## config.mk

```make
export PLATFORM = ihp-sg13g2
export DESIGN_NAME = match_pe_order_scheduler
export DESIGN_NICKNAME = d
export VERILOG_FILES = /design/src/rtl/match_pe_order_scheduler_pkg.sv /design/src/rtl/match_pe_order_queue.sv /design/src/rtl/match_pe_order_scheduler.sv
export SDC_FILE = /design/constraint.sdc
export NUM_CORES = 1
export LEC_CHECK = 0
export ABC_CLOCK_PERIOD_IN_PS = 3500
export BUFFER_PORTS_ARGS = -buffer_cell sg13g2_buf_2
export CORE_AREA = 22 22 423 426
export DETAILED_ROUTE_END_ITERATION = 8
export DIE_AREA = 0 0 445 448
export GPL_TIMING_DRIVEN = 0
export PLACE_DENSITY = 0.3
export SLEW_MARGIN = 10
export SYNTH_ARGS = -nofsm -noshare
export SYNTH_HDL_FRONTEND = slang
export SYNTH_SLANG_ARGS = --single-unit
```

## constraint.sdc

```tcl
create_clock -name clk -period 3.5 [get_ports clk]
set_input_delay 0.35 -clock clk [delete_from_list [all_inputs] [get_ports clk]]
set_output_delay 0.35 -clock clk [all_outputs]
set_load 0.01 [all_outputs]
```

## src/rtl/match_pe_order_scheduler_pkg.sv

```systemverilog
// Shared sizing constants for the match PE order scheduler and its order queue.
package match_pe_order_scheduler_pkg;

  localparam int MATCH_PE_NUM      = 4;
  localparam int MATCH_PE_NUM_LOG2 = 2;
  localparam int JOB_SEQ_QUAD_W    = 256;
  localparam int PE_ORDER_DEPTH    = 16;
  localparam int PE_MAX_JOBS       = 2;

endpackage

```

## src/rtl/match_pe_order_queue.sv

```systemverilog
// Synchronous FIFO recording launch order as {pe index, delim} entries.
module match_pe_order_queue
  import match_pe_order_scheduler_pkg::*;
#(
  parameter int ENTRY_W = MATCH_PE_NUM_LOG2 + 1,
  parameter int DEPTH   = PE_ORDER_DEPTH,
  localparam int PTR_W  = $clog2(DEPTH) + 1
) (
  input  logic               clk,
  input  logic               rst,
  input  logic               i_push,
  input  logic [ENTRY_W-1:0] i_pushData,
  input  logic               i_pop,
  output logic [ENTRY_W-1:0] o_headData,
  output logic               o_full,
  output logic               o_empty,
  output logic [PTR_W-1:0]   o_count
);

  localparam int ADDR_W = PTR_W - 1;

  logic [ENTRY_W-1:0] r_mem [DEPTH];
  logic [PTR_W-1:0]   r_wrPtr;
  logic [PTR_W-1:0]   r_rdPtr;
  logic               w_pushFire;
  logic               w_popFire;

  // Pointers carry an extra wrap bit so full and empty are distinguishable.
  assign o_empty    = (r_wrPtr == r_rdPtr);
  assign o_full     = (r_wrPtr[ADDR_W-1:0] == r_rdPtr[ADDR_W-1:0]) &&
                      (r_wrPtr[ADDR_W] != r_rdPtr[ADDR_W]);
  assign o_count    = r_wrPtr - r_rdPtr;
  assign o_headData = r_mem[r_rdPtr[ADDR_W-1:0]];
  assign w_pushFire = i_push && !o_full;
  assign w_popFire  = i_pop && !o_empty;

  always_ff @(posedge clk) begin
    if (w_pushFire) begin
      r_mem[r_wrPtr[ADDR_W-1:0]] <= i_pushData;
    end
  end

  always_ff @(posedge clk) begin
    if (rst) begin
      r_wrPtr <= '0;
      r_rdPtr <= '0;
    end else begin
      if (w_pushFire) begin
        r_wrPtr <= r_wrPtr + 1'b1;
      end
      if (w_popFire) begin
        r_rdPtr <= r_rdPtr + 1'b1;
      end
    end
  end

endmodule

```

## src/rtl/match_pe_order_scheduler.sv

```systemverilog
// Launches jobs to match PEs in strict round-robin order and merges their
// sequence FIFOs back in launch order using a recorded order queue.
module match_pe_order_scheduler #(
  parameter int PE_NUM      = match_pe_order_scheduler_pkg::MATCH_PE_NUM,
  parameter int PE_IDX_W    = match_pe_order_scheduler_pkg::MATCH_PE_NUM_LOG2,
  parameter int ORDER_DEPTH = match_pe_order_scheduler_pkg::PE_ORDER_DEPTH,
  parameter int PE_MAX_JOBS = match_pe_order_scheduler_pkg::PE_MAX_JOBS,
  parameter int SEQ_W       = match_pe_order_scheduler_pkg::JOB_SEQ_QUAD_W
) (
  input  logic                      clk,
  input  logic                      rst,
  input  logic                      job_req_valid,
  input  logic                      job_req_delim,
  output logic                      job_req_ready,
  output logic [PE_NUM-1:0]         pe_launch_valid,
  output logic                      pe_launch_delim,
  input  logic [PE_NUM-1:0]         pe_launch_ready,
  input  logic [PE_NUM-1:0]         seq_in_valid,
  input  logic [PE_NUM*SEQ_W-1:0]   seq_in_quad,
  input  logic [PE_NUM-1:0]         seq_in_end_of_job,
  output logic [PE_NUM-1:0]         seq_in_ready,
  output logic                      seq_out_valid,
  output logic [SEQ_W-1:0]          seq_out_quad,
  output logic                      seq_out_delim,
  input  logic                      seq_out_ready,
  output logic [$clog2(ORDER_DEPTH):0] jobs_in_flight,
  output logic                      idle
);

  import match_pe_order_scheduler_pkg::*;

  localparam int PTR_W = $clog2(ORDER_DEPTH) + 1;
  localparam int CNT_W = $clog2(PE_MAX_JOBS + 1);
  localparam logic [CNT_W-1:0] MAX_CNT = CNT_W'(PE_MAX_JOBS);

  logic [PE_IDX_W-1:0] r_launchPtr;
  logic [CNT_W-1:0]    r_outstanding [PE_NUM];
  logic                w_qFull;
  logic                w_qEmpty;
  logic [PTR_W-1:0]    w_qCount;
  logic [PE_IDX_W:0]   w_pushEntry;
  logic [PE_IDX_W:0]   w_headEntry;
  logic [PE_IDX_W-1:0] w_headPe;
  logic                w_headDelim;
  logic                w_canLaunch;
  logic                w_launchFire;
  logic                w_drainFire;
  logic                w_popFire;

  assign w_pushEntry = {r_launchPtr, job_req_delim};
  assign w_headPe    = w_headEntry[PE_IDX_W:1];
  assign w_headDelim = w_headEntry[0];

  match_pe_order_queue #(
    .ENTRY_W (PE_IDX_W + 1),
    .DEPTH   (ORDER_DEPTH)
  ) u_orderQueue (
    .clk        (clk),
    .rst        (rst),
    .i_push     (w_launchFire),
    .i_pushData (w_pushEntry),
    .i_pop      (w_popFire),
    .o_headData (w_headEntry),
    .o_full     (w_qFull),
    .o_empty    (w_qEmpty),
    .o_count    (w_qCount)
  );

  // Outputs are forced quiet while rst is high since registers still hold old state.
  always_comb begin
    pe_launch_valid = '0;
    w_canLaunch     = !w_qFull && (r_outstanding[r_launchPtr] < MAX_CNT);
    job_req_ready   = !rst && w_canLaunch && pe_launch_ready[r_launchPtr];
    if (!rst && job_req_valid && w_canLaunch) begin
      pe_launch_valid[r_launchPtr] = 1'b1;
    end
  end

  assign pe_launch_delim = job_req_delim;
  assign w_launchFire    = job_req_valid && job_req_ready;

  always_comb begin
    seq_in_ready = '0;
    if (!rst && !w_qEmpty && seq_out_ready) begin
      seq_in_ready[w_headPe] = 1'b1;
    end
    seq_out_valid = !rst && !w_qEmpty && seq_in_valid[w_headPe];
    seq_out_quad  = seq_in_quad[w_headPe*SEQ_W +: SEQ_W];
    seq_out_delim = w_headDelim && seq_in_end_of_job[w_headPe];
  end

  assign w_drainFire = seq_out_valid && seq_out_ready;
  assign w_popFire   = w_drainFire && seq_in_end_of_job[w_headPe];

  // A launch and an end-of-job drain on the same PE cancel out.
  always_ff @(posedge clk) begin
    if (rst) begin
      r_launchPtr <= '0;
      for (int i = 0; i < PE_NUM; i++) begin
        r_outstanding[i] <= '0;
      end
    end else begin
      if (w_launchFire) begin
        r_launchPtr <= r_launchPtr + 1'b1;
      end
      for (int i = 0; i < PE_NUM; i++) begin
        if ((w_launchFire && (r_launchPtr == PE_IDX_W'(i))) &&
            !(w_popFire && (w_headPe == PE_IDX_W'(i)))) begin
          r_outstanding[i] <= r_outstanding[i] + 1'b1;
        end else if (!(w_launchFire && (r_launchPtr == PE_IDX_W'(i))) &&
                     (w_popFire && (w_headPe == PE_IDX_W'(i)))) begin
          r_outstanding[i] <= r_outstanding[i] - 1'b1;
        end
      end
    end
  end

  always_comb begin
    idle = w_qEmpty;
    for (int i = 0; i < PE_NUM; i++) begin
      if (r_outstanding[i] != '0) begin
        idle = 1'b0;
      end
    end
  end

  assign jobs_in_flight = w_qCount;

endmodule

```

## ihp-sg13g2_excerpts/config.mk

```make
# Some lines of ihp-sg13g2/config.mk
# A value set with ?= is a default, which the design's own settings replace.
export DONT_USE_CELLS += \
sg13g2_lgcp_1 \
sg13g2_sighold \
sg13g2_slgcp_1 \
sg13g2_dfrbp_2
export CORE_MARGIN ?= 17.5
export PLACE_DENSITY ?= 0.65
export MIN_ROUTING_LAYER    ?= Metal2
export MAX_ROUTING_LAYER    ?= Metal5
```

## ihp-sg13g2_excerpts/tech.lef

```lef
# Some lines of ihp-sg13g2/lef/sg13g2_tech.lef
LAYER Metal1
  TYPE ROUTING ;
  DIRECTION HORIZONTAL ;
  PITCH 0.42 ;
  WIDTH 0.16 ;
END Metal1
LAYER Metal2
  TYPE ROUTING ;
  DIRECTION VERTICAL ;
  PITCH 0.48 ;
  WIDTH 0.20 ;
END Metal2
LAYER Metal3
  TYPE ROUTING ;
  DIRECTION HORIZONTAL ;
  PITCH 0.42 ;
  WIDTH 0.20 ;
END Metal3
LAYER Metal4
  TYPE ROUTING ;
  DIRECTION VERTICAL ;
  PITCH 0.48 ;
  WIDTH 0.20 ;
END Metal4
LAYER Metal5
  TYPE ROUTING ;
  DIRECTION HORIZONTAL ;
  PITCH 0.42 ;
  WIDTH 0.20 ;
END Metal5
# Some lines of ihp-sg13g2/lef/sg13g2_stdcell.lef
SITE CoreSite
  CLASS CORE ;
  SIZE 0.48 BY 3.78 ;
END CoreSite
```

## ihp-sg13g2_excerpts/setRC.tcl

```tcl
# Some lines of ihp-sg13g2/setRC.tcl
# kohm/um and pF/um, for estimates until the routed wires are extracted.
set_layer_rc -layer Metal2 -resistance 2.53519E-03 -capacitance 1.69121E-04
set_layer_rc -layer Metal3 -resistance 1.54329E-03 -capacitance 1.82832E-04
set_layer_rc -layer Metal4 -resistance 6.31424E-04 -capacitance 1.66454E-04
set_layer_rc -layer Metal5 -resistance 6.84051E-04 -capacitance 8.57431E-05
set_wire_rc -signal -resistance 2.07259E-03 -capacitance 1.73072E-04
set_wire_rc -clock -resistance 2.48603E-03 -capacitance 1.44812E-04
```

## ihp-sg13g2_excerpts/cells.lib

```liberty
/* An excerpt, not the whole library; the values are those that the flow read. It holds, for a
   selection of cell families, the type with the most total area after synthesis of run 1. Some
   cells of the worst setup path after synthesis of run 1 are included. Delay tables are given for
   some arcs of that path, cut to the rows and columns near its slews and loads. Of an arc's
   conditions, only those that set its delay on the path are kept. The other tables are samples, cut
   to their first index points. Other cells, attributes and tables are omitted. */
/* ihp-sg13g2/lib/sg13g2_stdcell_typ_1p20V_25C.lib */
library (sg13g2_stdcell_typ_1p20V_25C) {
  delay_model : table_lookup;
  capacitive_load_unit (1,pf);
  leakage_power_unit : "1pW";
  time_unit : "1ns";
  voltage_unit : "1V";
  nom_temperature : 25;
  nom_voltage : 1.2;
  operating_conditions (sg13g2_stdcell_typ_1p20V_25C) {
    process : 1;
    temperature : 25;
    voltage : 1.2;
  }
  power_lut_template (POWER_7x7ds1) {
    variable_1 : input_transition_time;
    variable_2 : total_output_net_capacitance;
  }
  lu_table_template (TIMING_DELAY_7x7ds1) {
    variable_1 : input_net_transition;
    variable_2 : total_output_net_capacitance;
  }
  cell (sg13g2_buf_16) {
    area : 45.36;
    pin (X) {
      direction : "output";
      function : "A";
      timing () {
        related_pin : "A";
        timing_sense : positive_unate;
        timing_type : combinational;
        cell_fall (TIMING_DELAY_7x7ds1) {
          index_1 ("0.0186, 0.0966, 0.174");
          index_2 ("0.001, 0.3744");
          values ( \
            "0.0631229, 0.12956", \
            "0.100157, 0.167888", \
            "0.124746, 0.194519" \
          );
        }
      }
    }
    pin (A) {
      direction : "input";
      capacitance : 0.0170499;
    }
  }
  cell (sg13g2_buf_4) {
    area : 14.5152;
    cell_leakage_power : 337.354;
    pin (X) {
      direction : "output";
      function : "A";
      timing () {
        related_pin : "A";
        timing_sense : positive_unate;
        timing_type : combinational;
        cell_rise (TIMING_DELAY_7x7ds1) {
          index_1 ("0.0186, 0.0966");
          index_2 ("0.001, 0.0936, 0.156");
          values ( \
            "0.0708627, 0.146472, 0.190494", \
            "0.112562, 0.189354, 0.233147" \
          );
        }
      }
    }
    pin (A) {
      direction : "input";
      capacitance : 0.00370215;
    }
  }
  cell (sg13g2_dfrbpq_1) {
    area : 48.9888;
    cell_leakage_power : 510.516;
    pin (Q) {
      direction : "output";
      function : "IQ";
      timing () {
        related_pin : "CLK";
        timing_sense : non_unate;
        timing_type : rising_edge;
        cell_fall (TIMING_DELAY_7x7ds1) {
          index_1 ("0.0186, 0.0966");
          index_2 ("0.001, 0.0234, 0.039");
          values ( \
            "0.154285, 0.209118, 0.243731", \
            "0.191894, 0.246853, 0.281603" \
          );
        }
      }
    }
    pin (CLK) {
      direction : "input";
      capacitance : 0.00276968;
    }
    pin (D) {
      direction : "input";
      capacitance : 0.00141962;
    }
    pin (RESET_B) {
      direction : "input";
      capacitance : 0.00508666;
    }
    ff (IQ,IQN) {
      clear : "RESET_B'";
      clocked_on : "CLK";
      next_state : "D";
    }
  }
  cell (sg13g2_mux2_2) {
    area : 19.9584;
    pin (X) {
      direction : "output";
      function : "(!S*A0)+(S*A1)";
      timing () {
        related_pin : "S";
        timing_sense : negative_unate;
        timing_type : combinational;
        when : "(A0 * !A1)";
        cell_rise (TIMING_DELAY_7x7ds1) {
          index_1 ("0.0186, 0.0966");
          index_2 ("0.001, 0.0468, 0.078");
          values ( \
            "0.127595, 0.205286, 0.249364", \
            "0.161034, 0.238787, 0.282912" \
          );
        }
      }
    }
    pin (A0) {
      direction : "input";
      capacitance : 0.00277208;
    }
    pin (A1) {
      direction : "input";
      capacitance : 0.00287527;
    }
    pin (S) {
      direction : "input";
      capacitance : 0.00504218;
    }
  }
  cell (sg13g2_mux4_1) {
    area : 38.1024;
    cell_leakage_power : 464.975;
    pin (X) {
      direction : "output";
      function : "(A0*(!S0*!S1))+(A1*(S0*!S1))+(A2*(!S0*S1))+(A3*(S0*S1))";
      internal_power () {
        related_pin : "S1";
        rise_power (POWER_7x7ds1) {
          index_1 ("0.0186, 0.0966, 0.174");
          index_2 ("0.001, 0.0234");
          values ( \
            "0.00743647, 0.00773567", \
            "0.00772987, 0.00809227", \
            "0.00800182, 0.00827592" \
          );
        }
      }
    }
    pin (A0) {
      direction : "input";
      capacitance : 0.0027824;
    }
    pin (A1) {
      direction : "input";
      capacitance : 0.00275974;
    }
    pin (A2) {
      direction : "input";
      capacitance : 0.00278105;
    }
    pin (A3) {
      direction : "input";
      capacitance : 0.00284281;
    }
    pin (S0) {
      direction : "input";
      capacitance : 0.00824878;
    }
    pin (S1) {
      direction : "input";
      capacitance : 0.00501805;
    }
  }
  cell (sg13g2_nand2_1) {
    area : 7.2576;
    pin (Y) {
      direction : "output";
      function : "!(A*B)";
      timing () {
        related_pin : "B";
        timing_sense : negative_unate;
        timing_type : combinational;
        cell_rise (TIMING_DELAY_7x7ds1) {
          index_1 ("0.0186, 0.0966, 0.174");
          index_2 ("0.001, 0.0234, 0.039");
          values ( \
            "0.0264791, 0.090237, 0.133536", \
            "0.0522366, 0.133473, 0.178013", \
            "0.0659379, 0.1681, 0.217453" \
          );
        }
      }
    }
    pin (A) {
      direction : "input";
      capacitance : 0.00288593;
    }
    pin (B) {
      direction : "input";
      capacitance : 0.00297812;
    }
  }
  cell (sg13g2_o21ai_1) {
    area : 9.072;
    pin (Y) {
      direction : "output";
      function : "!((A1+A2)*B1)";
      timing () {
        related_pin : "A2";
        timing_sense : negative_unate;
        timing_type : combinational;
        cell_fall (TIMING_DELAY_7x7ds1) {
          index_1 ("0.0186, 0.0966");
          index_2 ("0.001, 0.0234");
          values ( \
            "0.0393224, 0.133673", \
            "0.0625656, 0.168741" \
          );
        }
      }
    }
    pin (A1) {
      direction : "input";
      capacitance : 0.00337155;
    }
    pin (A2) {
      direction : "input";
      capacitance : 0.0033406;
    }
    pin (B1) {
      direction : "input";
      capacitance : 0.00320963;
    }
  }
  cell (sg13g2_or4_2) {
    area : 16.3296;
    pin (X) {
      direction : "output";
      function : "(A+B+C+D)";
      timing () {
        related_pin : "D";
        timing_sense : positive_unate;
        timing_type : combinational;
        cell_fall (TIMING_DELAY_7x7ds1) {
          index_1 ("0.0186, 0.0966, 0.174");
          index_2 ("0.001, 0.0468");
          values ( \
            "0.18682, 0.292203", \
            "0.212708, 0.317836", \
            "0.239482, 0.344936" \
          );
        }
      }
    }
    pin (A) {
      direction : "input";
      capacitance : 0.00256792;
    }
    pin (B) {
      direction : "input";
      capacitance : 0.00249513;
    }
    pin (C) {
      direction : "input";
      capacitance : 0.0024635;
    }
    pin (D) {
      direction : "input";
      capacitance : 0.00237806;
    }
  }
}
```

Yosys cells after proc, flatten, opt, wreduce, memory -nomap -nowiden. Memories as Yosys holds them, arrays and structs flattened. A register that Yosys moved wholly into a read port is not among the register bits. Cells that the tools add are included.

Bits in registers: 12. Memory bits (writable): 56. Bits of input ports: 1041. Output and inout port bits: 274. Memories: 2.

Add/subtract/negate cells: 12. Magnitude comparators: 5. Eq/ne operators: 9. Shift-type cells: 1. Muxes and demuxes: 60. Bitwise operators: 8. Reduce and logical (&&, ||, !) cells: 50.

Memory list: u_orderQueue.r_mem (depth 16, bits a word 3, read ports 1, clocked after Yosys merged registers in 1, wr ports 1, line match_pe_order_queue.sv:22) `logic [ENTRY_W-1:0] r_mem [DEPTH];`; r_outstanding (depth 4, bits a word 2, read ports 5, clocked after Yosys merged registers in 1, wr ports 4, line match_pe_order_scheduler.sv:37) `logic [CNT_W-1:0] r_outstanding [PE_NUM];`.

Operator list (count): variable part select 1024 x 11 -> 256 bit (1); 2-to-1 mux 1 bit (41); logical AND 1 bit (33); 2-to-1 mux 2 bit (10); 2-to-1 mux 4 bit (4); zero test 1 bit (11); adder 2 x 1 -> 2 bit, second input constant (5); adder 5 x 1 -> 5 bit, second input constant (2); equality test 2 bit, second input constant (4); bitwise OR 1 bit (8); nonzero test 2 bit (4); subtractor 2 x 1 -> 2 bit, second input constant (4); binary-select mux 1 bit (select 2 bit) (3); less-than comparator 2 x 3 -> 1 bit, second input constant (2); equality test 5 bit (1); subtractor 5 bit (1); demux 1 bit (select 2 bit) (2); equality test 2 x 1 -> 1 bit, second input constant (2); equality test 4 bit (1); >= comparator 2 x 1 -> 1 bit, second input constant (2); zero test 2 bit (2); less-than comparator 2 bit, second input constant (1); inequality test 1 bit (1).

Logic depth before layout (Yosys ltp). Gate-level depths: netlist of run 1.

Depth in word-level cells: 15. Gate-level depth with buffers: 12.

Modules after synthesis. A second synthesis of run 1 with hierarchy kept.

Cells, all modules: 694. Area, all modules: 18002.5 µm².

By module, submodules not included: match_pe_order_scheduler (instances 1, cells an instance 454, area an instance 12307.1 µm², sequential area each 587.9 µm²); match_pe_order_queue (instances 1, cells an instance 240, area an instance 5695.4 µm², sequential area each 3037.3 µm²).

Worst setup path before layout of run 1. No wires, ideal clock.

Kind: reg-to-output. From: reg (tool-made name). To: out seq_out_quad[189]. Arrival time: 1.526 ns. Required time: 3.150 ns. Slack: 1.624 ns. Stages on the path, launching flop included: 12. Buffers on the path: 6. Path through: dfrbpq_1 -> buf_16 -> buf_16 -> mux2_2 -> o21ai_1 -> or4_2 -> buf_8 -> nand2_1 -> buf_4 -> buf_4 -> buf_4 -> mux4_1.

RTL lines: end, declared (line match_pe_order_scheduler.sv:23) `output logic [SEQ_W-1:0] seq_out_quad,`.

The excerpt's cells in the synthesized netlist of run 1.
Instances and area: mux4_1 (count 268, area of all instances 10211.4 µm²); dfrbpq_1 (count 74, area of all instances 3625.2 µm²); buf_4 (count 30, area of all instances 435.5 µm²); o21ai_1 (count 13, area of all instances 117.9 µm²); nand2_1 (count 13, area of all instances 94.3 µm²); buf_16 (count 2, area of all instances 90.7 µm²); or4_2 (count 2, area of all instances 32.7 µm²); mux2_2 (count 1, area of all instances 20.0 µm²); other types (30) (count 307, area of all instances 3806.5 µm²); total (count 710, area of all instances 18434.2 µm²).

Worst setup path after synthesis of run 1, arc by arc. No wires, ideal clock.

Kind: reg-to-output. Clock arrival at the launching flip-flop: 0.0000 ns.

Arcs: dfrbpq_1 (pins CLK to Q, edges rise to fall, input slew 0.0000 ns, load 0.0168 pF, cell delay 0.1839 ns, output arrival 0.1839 ns); buf_16 (pins A to X, edges fall to fall, input slew 0.0597 ns, load 0.0468 pF, cell delay 0.0909 ns, output arrival 0.2747 ns); buf_16 (pins A to X, edges fall to fall, input slew 0.0260 ns, load 0.0633 pF, cell delay 0.0778 ns, output arrival 0.3525 ns); mux2_2 (pins S to X, edges fall to rise, input slew 0.0280 ns, load 0.0065 pF, cell delay 0.1410 ns, output arrival 0.4935 ns); o21ai_1 (pins A2 to Y, edges rise to fall, input slew 0.0362 ns, load 0.0023 pF, cell delay 0.0501 ns, output arrival 0.5436 ns); or4_2 (pins D to X, edges fall to fall, input slew 0.0359 ns, load 0.0084 pF, cell delay 0.2096 ns, output arrival 0.7532 ns); buf_8 (pins A to X, edges fall to fall, input slew 0.0612 ns, load 0.0113 pF, cell delay 0.0870 ns, output arrival 0.8402 ns); nand2_1 (pins B to Y, edges fall to rise, input slew 0.0214 ns, load 0.0039 pF, cell delay 0.0356 ns, output arrival 0.8758 ns); buf_4 (pins A to X, edges rise to rise, input slew 0.0295 ns, load 0.0298 pF, cell delay 0.1002 ns, output arrival 0.9760 ns); buf_4 (pins A to X, edges rise to rise, input slew 0.0468 ns, load 0.0321 pF, cell delay 0.1115 ns, output arrival 1.0875 ns); buf_4 (pins A to X, edges rise to rise, input slew 0.0495 ns, load 0.0983 pF, cell delay 0.1668 ns, output arrival 1.2543 ns); mux4_1 (pins S0 to X, edges rise to fall, input slew 0.1118 ns, load 0.0100 pF, cell delay 0.2719 ns, output arrival 1.5261 ns).

Arrival time: 1.5261 ns. Required time: 3.1500 ns. Slack: 1.6239 ns.

==> results of run 1 <==
-- worst min-delay path by stage --
stage,from,end,slack [ns],depth (start not counted)
after CTS,u_orderQueue.r_mem[0][2]$_DFFE_PP_,u_orderQueue.r_mem[0][2]$_DFFE_PP_,0.32,1
after detailed placement,u_orderQueue.r_mem[0][2]$_DFFE_PP_,u_orderQueue.r_mem[0][2]$_DFFE_PP_,0.31,1
after global placement,u_orderQueue.r_mem[0][1]$_DFFE_PP_,u_orderQueue.r_mem[0][1]$_DFFE_PP_,0.31,1
final,u_orderQueue.r_mem[11][0]$_DFFE_PP_,u_orderQueue.r_mem[11][0]$_DFFE_PP_,0.32,1
after global routing,u_orderQueue.r_mem[0][2]$_DFFE_PP_,u_orderQueue.r_mem[0][2]$_DFFE_PP_,0.32,1
after floorplan,r_outstanding[3][1]$_DFFE_PP_,r_outstanding[3][1]$_DFFE_PP_,0.30,2
-- layout by cell type, fill, tap and decap left out, drive strengths merged, types with 15 or more instances in the layout --
cell type,synthesis,final
antennanp,0,24
buf,106,1501
dfrbpq,74,74
inv,18,24
mux2,70,70
mux4,268,268
nor2,46,46
tiehi,1,74
xnor2,15,15
-- layer usage --
metal | track usage | vias up | part of all wire
Metal5 | 0.00646 | - | 0.0083
Metal4 | 0.0202 | 96 | 0.049
Metal3 | 0.222 | 663 | 0.51
Metal2 | 0.247 | 7479 | 0.43
Metal1 | - | 6251 | -
-- through the flow --
stage                      util  TNS, ns  total power, mW
after floorplan               -        0             3.22
after global placement    0.192        0             4.81
after detailed placement  0.195    -3.91             4.91
after CTS                 0.200        0             5.95
after global routing      0.201        0             6.12
final                     0.201        0             5.93
-- cell usage after synthesis, types with 2 or more instances --
cell	instances	share of area
and4_1	3	0.0024
dfrbpq_1	74	0.20
a221oi_1	3	0.0024
a21oi_1	7	0.0034
or2_1	2	0.00098
and3_1	7	0.0048
nor4_2	4	0.0047
nand2_1	13	0.0051
buf_1	46	0.018
nor2b_1	4	0.0020
a21o_1	4	0.0028
nor4_1	2	0.0012
a22oi_1	2	0.0012
nor2_2	13	0.0077
buf_4	30	0.024
a21oi_2	2	0.0016
buf_8	18	0.023
buf_2	10	0.0049
xnor2_1	15	0.012
buf_16	2	0.0049
nand3_1	4	0.0020
nand2b_1	6	0.0030
mux2_1	69	0.068
inv_1	17	0.0050
mux4_1	268	0.55
or4_1	6	0.0047
o21ai_1	13	0.0064
or4_2	2	0.0018
xor2_1	3	0.0024
nor2_1	33	0.013
nand4_1	9	0.0053
nand3b_1	2	0.0014
and2_1	9	0.0044
or3_1	4	0.0028
-- cell type report --
cell class,instances,area [um2]
plain buffers,106,1380
clock inverters,6,32.7
diodes,24,131
clock buffers,17,771
fillers,11600,128000
inverters,18,103
multi-input cells,511,13300
tie cells,74,537
repair buffers,1378,12400
flip-flops and latches,74,3630
-- sequential cells by signal (all words and copies together) (netlist names), named ones only --
| register | flops |
|---|---|
| u_orderQueue.r_mem | 48 |
| r_outstanding | 8 |
| u_orderQueue.r_rdPtr | 5 |
| u_orderQueue.r_wrPtr | 5 |
| r_launchPtr | 2 |
-- cells by family (layout without fill, tap and decap cells) --
logic type | count (synthesis) | after routing | synth area share
other cells | 1 | 98 | 0.000394
buf+inv | 124 | 1525 | 0.0802
flops | 74 | 74 | 0.197
compound gates | 31 | 31 | 0.0177
xor+xnor | 18 | 18 | 0.0142
simple gates | 124 | 124 | 0.0679
mux | 338 | 338 | 0.623
-- worst register-to-register path: cells and delay by family, from the launching register on --
family | cells | stage delay [ns]
AOI/OAI and AO/OA | 2 | 0.30
DFF | 1 | 0.21
buffers and inverters | 5 | 0.60
and+or+nand+nor | 1 | 0.19
muxes | 3 | 0.68
-- power by group --
part	internal, mW	switching, mW	total (mW)
Clock	0.705	0.316	1.03
Combinational	2.07	1.63	3.70
Sequential	1.19	0.0101	1.20
Total	3.97	1.96	5.93
==> results.md, run 1 <==
* Status: complete, but fails checks
* Failing checks: fanout limit
* Nature of the critical path startpoint: flip-flop
* TritonCTS clock tree: built
* Worst Hold Class: flip-flop to flip-flop
* Slew Viols, Final at 0
* Final instance area at roughly 32,000 um2
* CTS Root Cell: buf_16
* CTS buffer count at 17
* Sequential-to-total area share from yosys stat at 0.197
* DRT iter0 DRCs at 1,120
* End of the critical path: seq_out_quad[192]
* Average wire per standard cell at between 90 and 100 um
* Min Tclk post-route at approximately 3.3 ns
* WP buf/inv at 9
* Final hold viol count at 0
* # Max-Cap Violations at 0
* Dominant synthesized flop cell: dfrbpq_1
* Syn Std Cell Area at ~18,000 um2
* CTS resizes at 3
* WL Metal4 at a little under 10,000 um
* Number of synthesized register bits at 74
* Initial antenna violation count at just under 60
* Area Growth Syn to Fin at 75.2%
* Cell total after placement at approximately 2,200
* Worst-margin pin slew at about 0.56 ns
* Chip width at approximately 450 um
* Fin nets at 3,221
* Post-DP HPWL at 189,000 um
* Largest net degree at the start of global routing at 17
* Mean Syn Cell Area at about 26 um2
* Total number of vias at approximately 14,000
* Setup ws final at ~0.24 ns
* Grt total ovfl at 0
* Well Taps at 0
* Non-Filler Instances at 2,208
* Arr. time, crit path at just under 3 ns
* Synth unique cells at 38
* CORE AREA at roughly 160,000 um2
* Routed Antenna Nets at 0
* DP Area at between 30,000 and 40,000 um2
* WHS at 0.315 ns
* Critical path's top delay family: buffers and inverters
* Worst skew pair latency at 0.22 ns
* Vias in the first global route at about 15,000
* H-tree levels at 4
* Levels on crit path at 14
* Slew HR at 0.775
* RSZ-0062 raised after global routing: false
* 1st-pass router iterations at 5
* Most used cell along the critical path: buf_4
* Synth warnings at 1
* Critical Path Sink Type: primary output
* Die Area at 199,000 um2
* Clock skew at between 0.008 and 0.009 ns
* Pleak at 8190 nW
* Total Routing Usage GR at 0.123
* GPL Wtd Cong at roughly 0.78
* Final Setup Violations at 0
* R2R Setup Slk at 1.39 ns
* CTS Hold Bufs at 0
* Mapped Cells at 710
* Post-CTS setup buffers at 0
* Slowest cell on the critical path: mux4_1
* Critical Path Fanout Max at 8
* WL Metal3 at just over 100,000 um
* Share of cells above drive strength 1 at 0.651
* Worst Reg2Reg Path Length in Cells at 11
* Rows at approximately 110
* Clock Tree Buf Depth at 2
* Critical-path cell list: buf_16, buf_16, buf_2, mux2_2, o21ai_1, or4_2, buf_8, nand2_1, buf_4, buf_4, buf_4, buf_1, mux4_1, buf_2
* Residual DRC count at 0
* Vias per inst at 6.56
* Port bufs at roughly 1,300
* Max-fanout violation count at 1
* Highest achievable clock rate at 306 MHz
* Largest stage delay, worst path at 0.48 ns
* CTS Sinks at 74
* Total power per unit cell area at ~180 nW/um2
* CTS clk-pin slew, worst paths at 0.02 ns
* Die H at about 450 um
* I/O pin cnt at between 1,000 and 1,500
* Final period util at 0.932
* VDD IR-drop max at approximately 0.0026 V
* Crit path kind: flip-flop to primary output
* Pre-CTS setup slack at -0.165 ns
* Initial Util at 0.115
* Wl on Metal2 at around 87,000 um
* Post-Route WL at 200,000 um
* CP Data Required Time at 3.15 ns
* First-pass GRT wire length at around 230,000 um
Power figures use the tool's default switching activity.
==> inputs of run 2 (changes only) <==
--- a/config.mk
+++ b/config.mk
@@ -7,12 +7,11 @@
 export LEC_CHECK = 0
 export ABC_CLOCK_PERIOD_IN_PS = 3500
 export BUFFER_PORTS_ARGS = -buffer_cell sg13g2_buf_2
-export CORE_AREA = 22 22 423 426
+export CORE_AREA = 22 22 430 433
 export DETAILED_ROUTE_END_ITERATION = 8
-export DIE_AREA = 0 0 445 448
+export DIE_AREA = 0 0 452 455
 export GPL_TIMING_DRIVEN = 0
 export PLACE_DENSITY = 0.3
-export SLEW_MARGIN = 10
 export SYNTH_ARGS = -nofsm -noshare
 export SYNTH_HDL_FRONTEND = slang
 export SYNTH_SLANG_ARGS = --single-unit
==> run 2 against run 1 <==
  * The run still ends with fanout limit unresolved
  * Power rose by 1.3%
  * Largest power group unchanged
  * Worst setup slack got worse by 0.094 ns
  * Clock-buffer cell count stayed put
  * Flip-flop and latch count unchanged
  * Clock skew fell by 0.0043 ns
  * Final cell count fell by 0.63%
  * Critical path depth stayed put
  * Die area grew 3.2%
==> results.md, run 2 (synthesis results as in run 1) <==
* Number of flip-flops in the largest register at between 40 and 50
* CP Data Required Time at ~3.2 ns
* Chip width at between 400 and 500 um
* Worst skew pair latency at ~0.22 ns
* Die H at 455 um
* Worst Reg2Reg Path Length in Cells at 12
* Most frequent cells in the layout: 1,327 x buf_2, 268 x mux4_1, 106 x buf_1
* Largest net degree at the start of global routing at 17
* Average wire per standard cell at roughly 96 um
* Vias in the first global route at between 15,000 and 20,000
* End of the critical path: seq_out_quad[184]
* WL Metal3 at between 100,000 and 150,000 um
* Well Taps at 0
* Highest achievable clock rate at 298 MHz
* CORE AREA at about 170,000 um2
* RSZ-0062 raised after global routing: false
* Residual DRC count at 0
* FF-to-FF End: u_orderQueue.r_mem[15][0]$_DFFE_PP_
* Clock skew at 0.00457 ns
* Total number of vias at 14,700
* Arr. time, crit path at between 3 and 4 ns
* Grt total ovfl at 0
* CTS clk-pin slew, worst paths at 0.02 ns
* CTS resizes at 3
* Rows at about 110
* 1st-pass router iterations at 4
* CTS Sinks at 74
* Initial Util at 0.111
* Nature of the critical path startpoint: flip-flop
* RR Startpoint: u_orderQueue.r_wrPtr[0]$_SDFFE_PP0P_
* GPL Wtd Cong at 0.785
* WL Metal4 at between 10,000 and 15,000 um
* VDD IR-drop max at ~0.0028 V
* R2R Setup Slk at around 1.2 ns
* DRT iter0 DRCs at 1,109
* Post-DP HPWL at roughly 200,000 um
* Non-Filler Instances at about 2,200
* Worst-margin pin slew at around 0.58 ns
* Status: complete, but fails checks
* # Max-Cap Violations at 0
* Cell total after placement at ~2,200
* TritonCTS clock tree: built
* Commonest non-fill, non-tap cell in the layout: buf_2
* Final Setup Violations at 0
* Total Routing Usage GR at 0.126
* Failing checks: fanout limit
* WHS at roughly 0.31 ns
* Post-Route WL at roughly 210,000 um
* Clock Tree Buf Depth at 2
* Critical Path Sink Type: primary output
* Final period util at 0.959
* CTS Hold Bufs at 0
* Slew HR at 0.769
* Initial antenna violation count at 59
* Max-fanout violation count at 1
* Die Area at 206,000 um2
* Register area at ~3600 um2
* Port bufs at between 1,000 and 1,500
* Final hold viol count at 0
* Vias per inst at 6.71
* Share of cells above drive strength 1 at 0.650
* Wl on Metal2 at 90,500 um
* Slew Viols, Final at 0
* Critical Path Fanout Max at 8
* Fin nets at roughly 3,200
* Area Growth Syn to Fin at 74.8%
* Fillcell total at roughly 12,000
* First-pass GRT wire length at between 200,000 and 250,000 um
* Multi-input logic area at about 13,000 um2
* Total power per unit cell area at roughly 190 nW/um2
* H-tree levels at 4
* Worst Hold Class: flip-flop to flip-flop
* Crit path kind: flip-flop to primary output
* Min Tclk post-route at 3.36 ns
* Routed Antenna Nets at 0
* I/O pin cnt at 1,315
* Post-CTS setup buffers at 0
* CTS buffer count at 17
* CTS Root Cell: buf_16
* Pleak at between 8000 and 9000 nW
-- run 2: final cells by class --
| class | count | share of cell area |
|---|---|---|
| antenna | 10 | 0.00169 |
| buffer | 106 | 0.0427 |
| clock buffer | 17 | 0.0239 |
| clock inverter | 6 | 0.00101 |
| inverter | 18 | 0.00321 |
| multi-input combinational | 511 | 0.414 |
| sequential | 74 | 0.113 |
| tie | 74 | 0.0167 |
| timing repair buffer | 1378 | 0.385 |
-- run 2: where the power goes --
group	internal, mW	switching, mW
sequential	1.19	0.00998
combinational	2.07	1.71
clock	0.705	0.311
-- run 2: through the flow --
step | worst slack (ns) | power, mW | cell area (um2) | util | setup TNS, ns
3_3_place_gp | 0.850 | 4.90 | 30900 | 0.186 | 0
3_5_place_dp | -0.177 | 4.99 | 31300 | 0.188 | -1.25
6_report | 0.143 | 6.01 | 32200 | 0.194 | 0
4_1_cts | 0.0119 | 6.04 | 32200 | 0.193 | 0
5_1_grt | 0.0153 | 6.20 | 32200 | 0.194 | 0
2_1_floorplan | 1.62 | 3.22 | 19000 | - | 0
-- run 2: per-layer routing --
| layer | track usage | vias to the layer above | part of all wire |
|---|---|---|---|
| Metal1 | - | 6232 | - |
| Metal2 | 0.252 | 7634 | 0.43 |
| Metal3 | 0.223 | 722 | 0.49 |
| Metal4 | 0.0237 | 138 | 0.058 |
| Metal5 | 0.00747 | - | 0.017 |
-- run 2: how the worst min path moves through the flow --
stage,startpoint,to,cells past startpoint
after detailed placement,u_orderQueue.r_mem[11][0]$_DFFE_PP_,u_orderQueue.r_mem[11][0]$_DFFE_PP_,1
after CTS,u_orderQueue.r_mem[11][0]$_DFFE_PP_,u_orderQueue.r_mem[11][0]$_DFFE_PP_,1
after floorplan,r_outstanding[3][1]$_DFFE_PP_,r_outstanding[3][1]$_DFFE_PP_,2
final,u_orderQueue.r_mem[1][2]$_DFFE_PP_,u_orderQueue.r_mem[1][2]$_DFFE_PP_,1
after global placement,u_orderQueue.r_mem[14][1]$_DFFE_PP_,u_orderQueue.r_mem[14][1]$_DFFE_PP_,1
after global routing,u_orderQueue.r_mem[11][2]$_DFFE_PP_,u_orderQueue.r_mem[11][2]$_DFFE_PP_,1
-- run 2: worst max-delay path: stages, from the launching register on --
cell and delay (ns):
dfrbpq_1 0.21, buf_16 0.10, buf_16 0.07, buf_2 0.22
mux2_1 0.21, o21ai_1 0.08, or4_2 0.22, buf_8 0.09
nand2_1 0.03, buf_4 0.13, buf_4 0.17, buf_4 0.15
buf_1 0.47, mux4_1 0.48, buf_2 0.15
==> inputs of run 3 (changes only) <==
--- a/config.mk
+++ b/config.mk
@@ -7,11 +7,14 @@
 export LEC_CHECK = 0
 export ABC_CLOCK_PERIOD_IN_PS = 3500
 export BUFFER_PORTS_ARGS = -buffer_cell sg13g2_buf_2
-export CORE_AREA = 22 22 430 433
+export CELL_PAD_IN_SITES_DETAIL_PLACEMENT = 0
+export CELL_PAD_IN_SITES_GLOBAL_PLACEMENT = 1
+export CORE_AREA = 22 22 428 431
 export DETAILED_ROUTE_END_ITERATION = 8
-export DIE_AREA = 0 0 452 455
+export DIE_AREA = 0 0 450 453
 export GPL_TIMING_DRIVEN = 0
-export PLACE_DENSITY = 0.3
+export HOLD_SLACK_MARGIN = 0.12
+export PLACE_DENSITY = 0.38
 export SYNTH_ARGS = -nofsm -noshare
 export SYNTH_HDL_FRONTEND = slang
 export SYNTH_SLANG_ARGS = --single-unit
==> constraint.sdc (replaced) <==
create_clock -name clk -period 3.5 [get_ports clk]
set_input_delay 1.05 -clock clk [delete_from_list [all_inputs] [get_ports clk]]
set_output_delay 1.05 -clock clk [all_outputs]
set_load 0.01 [all_outputs]
==> run 3 against run 2 <==
  * Hold slack hardly changed
  * Non-clock buffer count unchanged
  * Combinational power rose by 3%
  * Clock skew rose by 0.012 ns
  * Flip-flop and latch count did not move
  * The flow still finishes with violations (fanout limit)
  * Register-to-register slack about the same
  * Wire length rose by 1.6%
  * Sequential share of layout area shrank 0.25 points
  * Sequential power hardly changed
  * Worst setup slack better by 0.042 ns
  * Final cell count is 0.64% higher
  * Global-route usage is 0.34 points higher
==> results.md, run 3 (synthesis results as in run 1) <==
* CTS Root Cell: buf_16
* Vias in the first global route at roughly 15,000
* VDD IR-drop max at about 0.0033 V
* Final period util at 0.947
* CP Data Required Time at ~2.5 ns
* CORE AREA at around 170,000 um2
* H-tree levels at 4
* Share of cells above drive strength 1 at 0.677
* Clock skew at ~0.017 ns
* Initial Util at 0.111
* Nature of the critical path startpoint: flip-flop
* Pleak at between 8000 and 9000 nW
* Die H at between 400 and 500 um
* Max-fanout violation count at 1
* DRT iter0 DRCs at around 1,100
* Final hold viol count at 0
* Crit path kind: flip-flop to primary output
* Initial antenna violation count at 82
* Final instance area at approximately 33,000 um2
* Worst-margin pin slew at between 0.4 and 0.5 ns
* Status: complete, but fails checks
* Residual DRC count at 0
* Routed Antenna Nets at 0
* Worst Hold Class: flip-flop to flip-flop
* Rows at about 110
* Sum Neg Setup Slack at 0 ns
* Min Tclk post-route at about 3.3 ns
* GPL Wtd Cong at about 0.8
* Largest net degree at the start of global routing at 17
* CTS Sinks at 74
* TritonCTS clock tree: built
* Grt total ovfl at 0
* Total number of vias at roughly 15,000
* Total Routing Usage GR at 0.129
* HP Start: u_orderQueue.r_mem[6][1]$_DFFE_PP_
* Vias per inst at 6.76
* Post-Route WL at between 200,000 and 250,000 um
* I/O pin cnt at 1,315
* Post-CTS setup buffers at 0
* CTS buffer count at 17
* DP Area at 31,300 um2
* Slew HR at 0.830
* Final Setup Violations at 0
* RSZ-0062 raised after global routing: true
* Number of flip-flops in the largest register at 48
* Port bufs at around 1,300
* Well Taps at 0
* Failing checks: fanout limit
* Chip width at approximately 450 um
* CTS clk-pin slew, worst paths at around 0.020 ns
* First-pass GRT wire length at 248,000 um
* Critical Path Fanout Max at 8
* Highest achievable clock rate at approximately 300 MHz
* 1st-pass router iterations at 5
* Average wire per standard cell at about 97 um
* Clock Tree Buf Depth at 2
* Post-DP HPWL at 203,000 um
* Critical Path Sink Type: primary output
* Commonest non-fill, non-tap cell in the layout: buf_2
* Arr. time, crit path at 2.26 ns
* Total power per unit cell area at 186 nW/um2
* Slew Viols, Final at 0
* # Max-Cap Violations at 0
* Fin nets at between 3,000 and 4,000
* Worst skew pair latency at 0.22 ns
* RR Startpoint: u_orderQueue.r_wrPtr[0]$_SDFFE_PP0P_
* Most frequent cells in the layout: 1,333 x buf_2, 268 x mux4_1, 74 x dfrbpq_1, 74 x tiehi, 69 x mux2_1
* Area Growth Syn to Fin at 78.7%
* Die Area at just over 200,000 um2
[run 3: final cells by class]
class,instances,area (um2)
Clock inverter,6,32.7
Clock buffer,17,771
Antenna cell,24,131
Timing Repair Buffer,1378,12900
Fill cell,12000,133000
Sequential cell,74,3630
Inverter,18,103
Buffer,106,1500
Tie cell,74,537
Multi-Input combinational cell,511,13300
[run 3: per-layer routing]
metal   wire length [um]  GRT usage
Metal4             13000     0.0240
Metal5              1830    0.00364
Metal2             91200      0.257
Metal3            107000      0.235
[run 3: path summary, 6_finish.rpt]
kind / slack (ns) / endpoint / cells after the start
worst min register to register: 0.31 / u_orderQueue.r_mem[6][1]$_DFFE_PP_ / 1
worst max register to register: 1.24 / u_orderQueue.r_mem[15][2]$_DFFE_PP_ / 12
worst max-delay path: 0.19 / seq_out_quad[25] / 12
worst min-delay path: 0.31 / u_orderQueue.r_mem[6][1]$_DFFE_PP_ / 1
[run 3: critical path, cell delays in order (launching register included)]
cell and delay, ns:
dfrbpq_1 0.21, buf_16 0.10, buf_16 0.08, buf_8 0.10, mux4_1 0.26, mux4_1 0.20, buf_4 0.10, buf_4 0.09
buf_8 0.10, buf_1 0.13, buf_2 0.17, mux4_1 0.31, buf_2 0.16
[run 3: stage by stage]
step	power [mW]	utilization	hold slack (ns)	setup WS [ns]	instances
CTS	6.06	0.196	0.318	0.000953	2184
floorplan	3.22	-	0.297	0.648	783
detailed placement	4.99	0.189	0.311	-0.743	2161
finish	6.11	0.199	0.314	0.186	2208
global route	6.31	0.199	0.326	-0.00229	2206
global placement	4.90	0.186	0.309	0.204	2095
[run 3: what timing repair did]
| action | 4_1_cts | 5_1_grt |
|---|---|---|
| endpoints found under the setup margin | 261 | 222 |
| resized for setup | 86 | 59 |
| hold endpoints to repair | 0 | 0 |
| hold buffers | 0 | 0 |
[run 3: where the power goes]
part / internal [mW] / switching, mW
combinational: 2.15 / 1.74
sequential: 1.19 / 0.0104
clock: 0.704 / 0.306
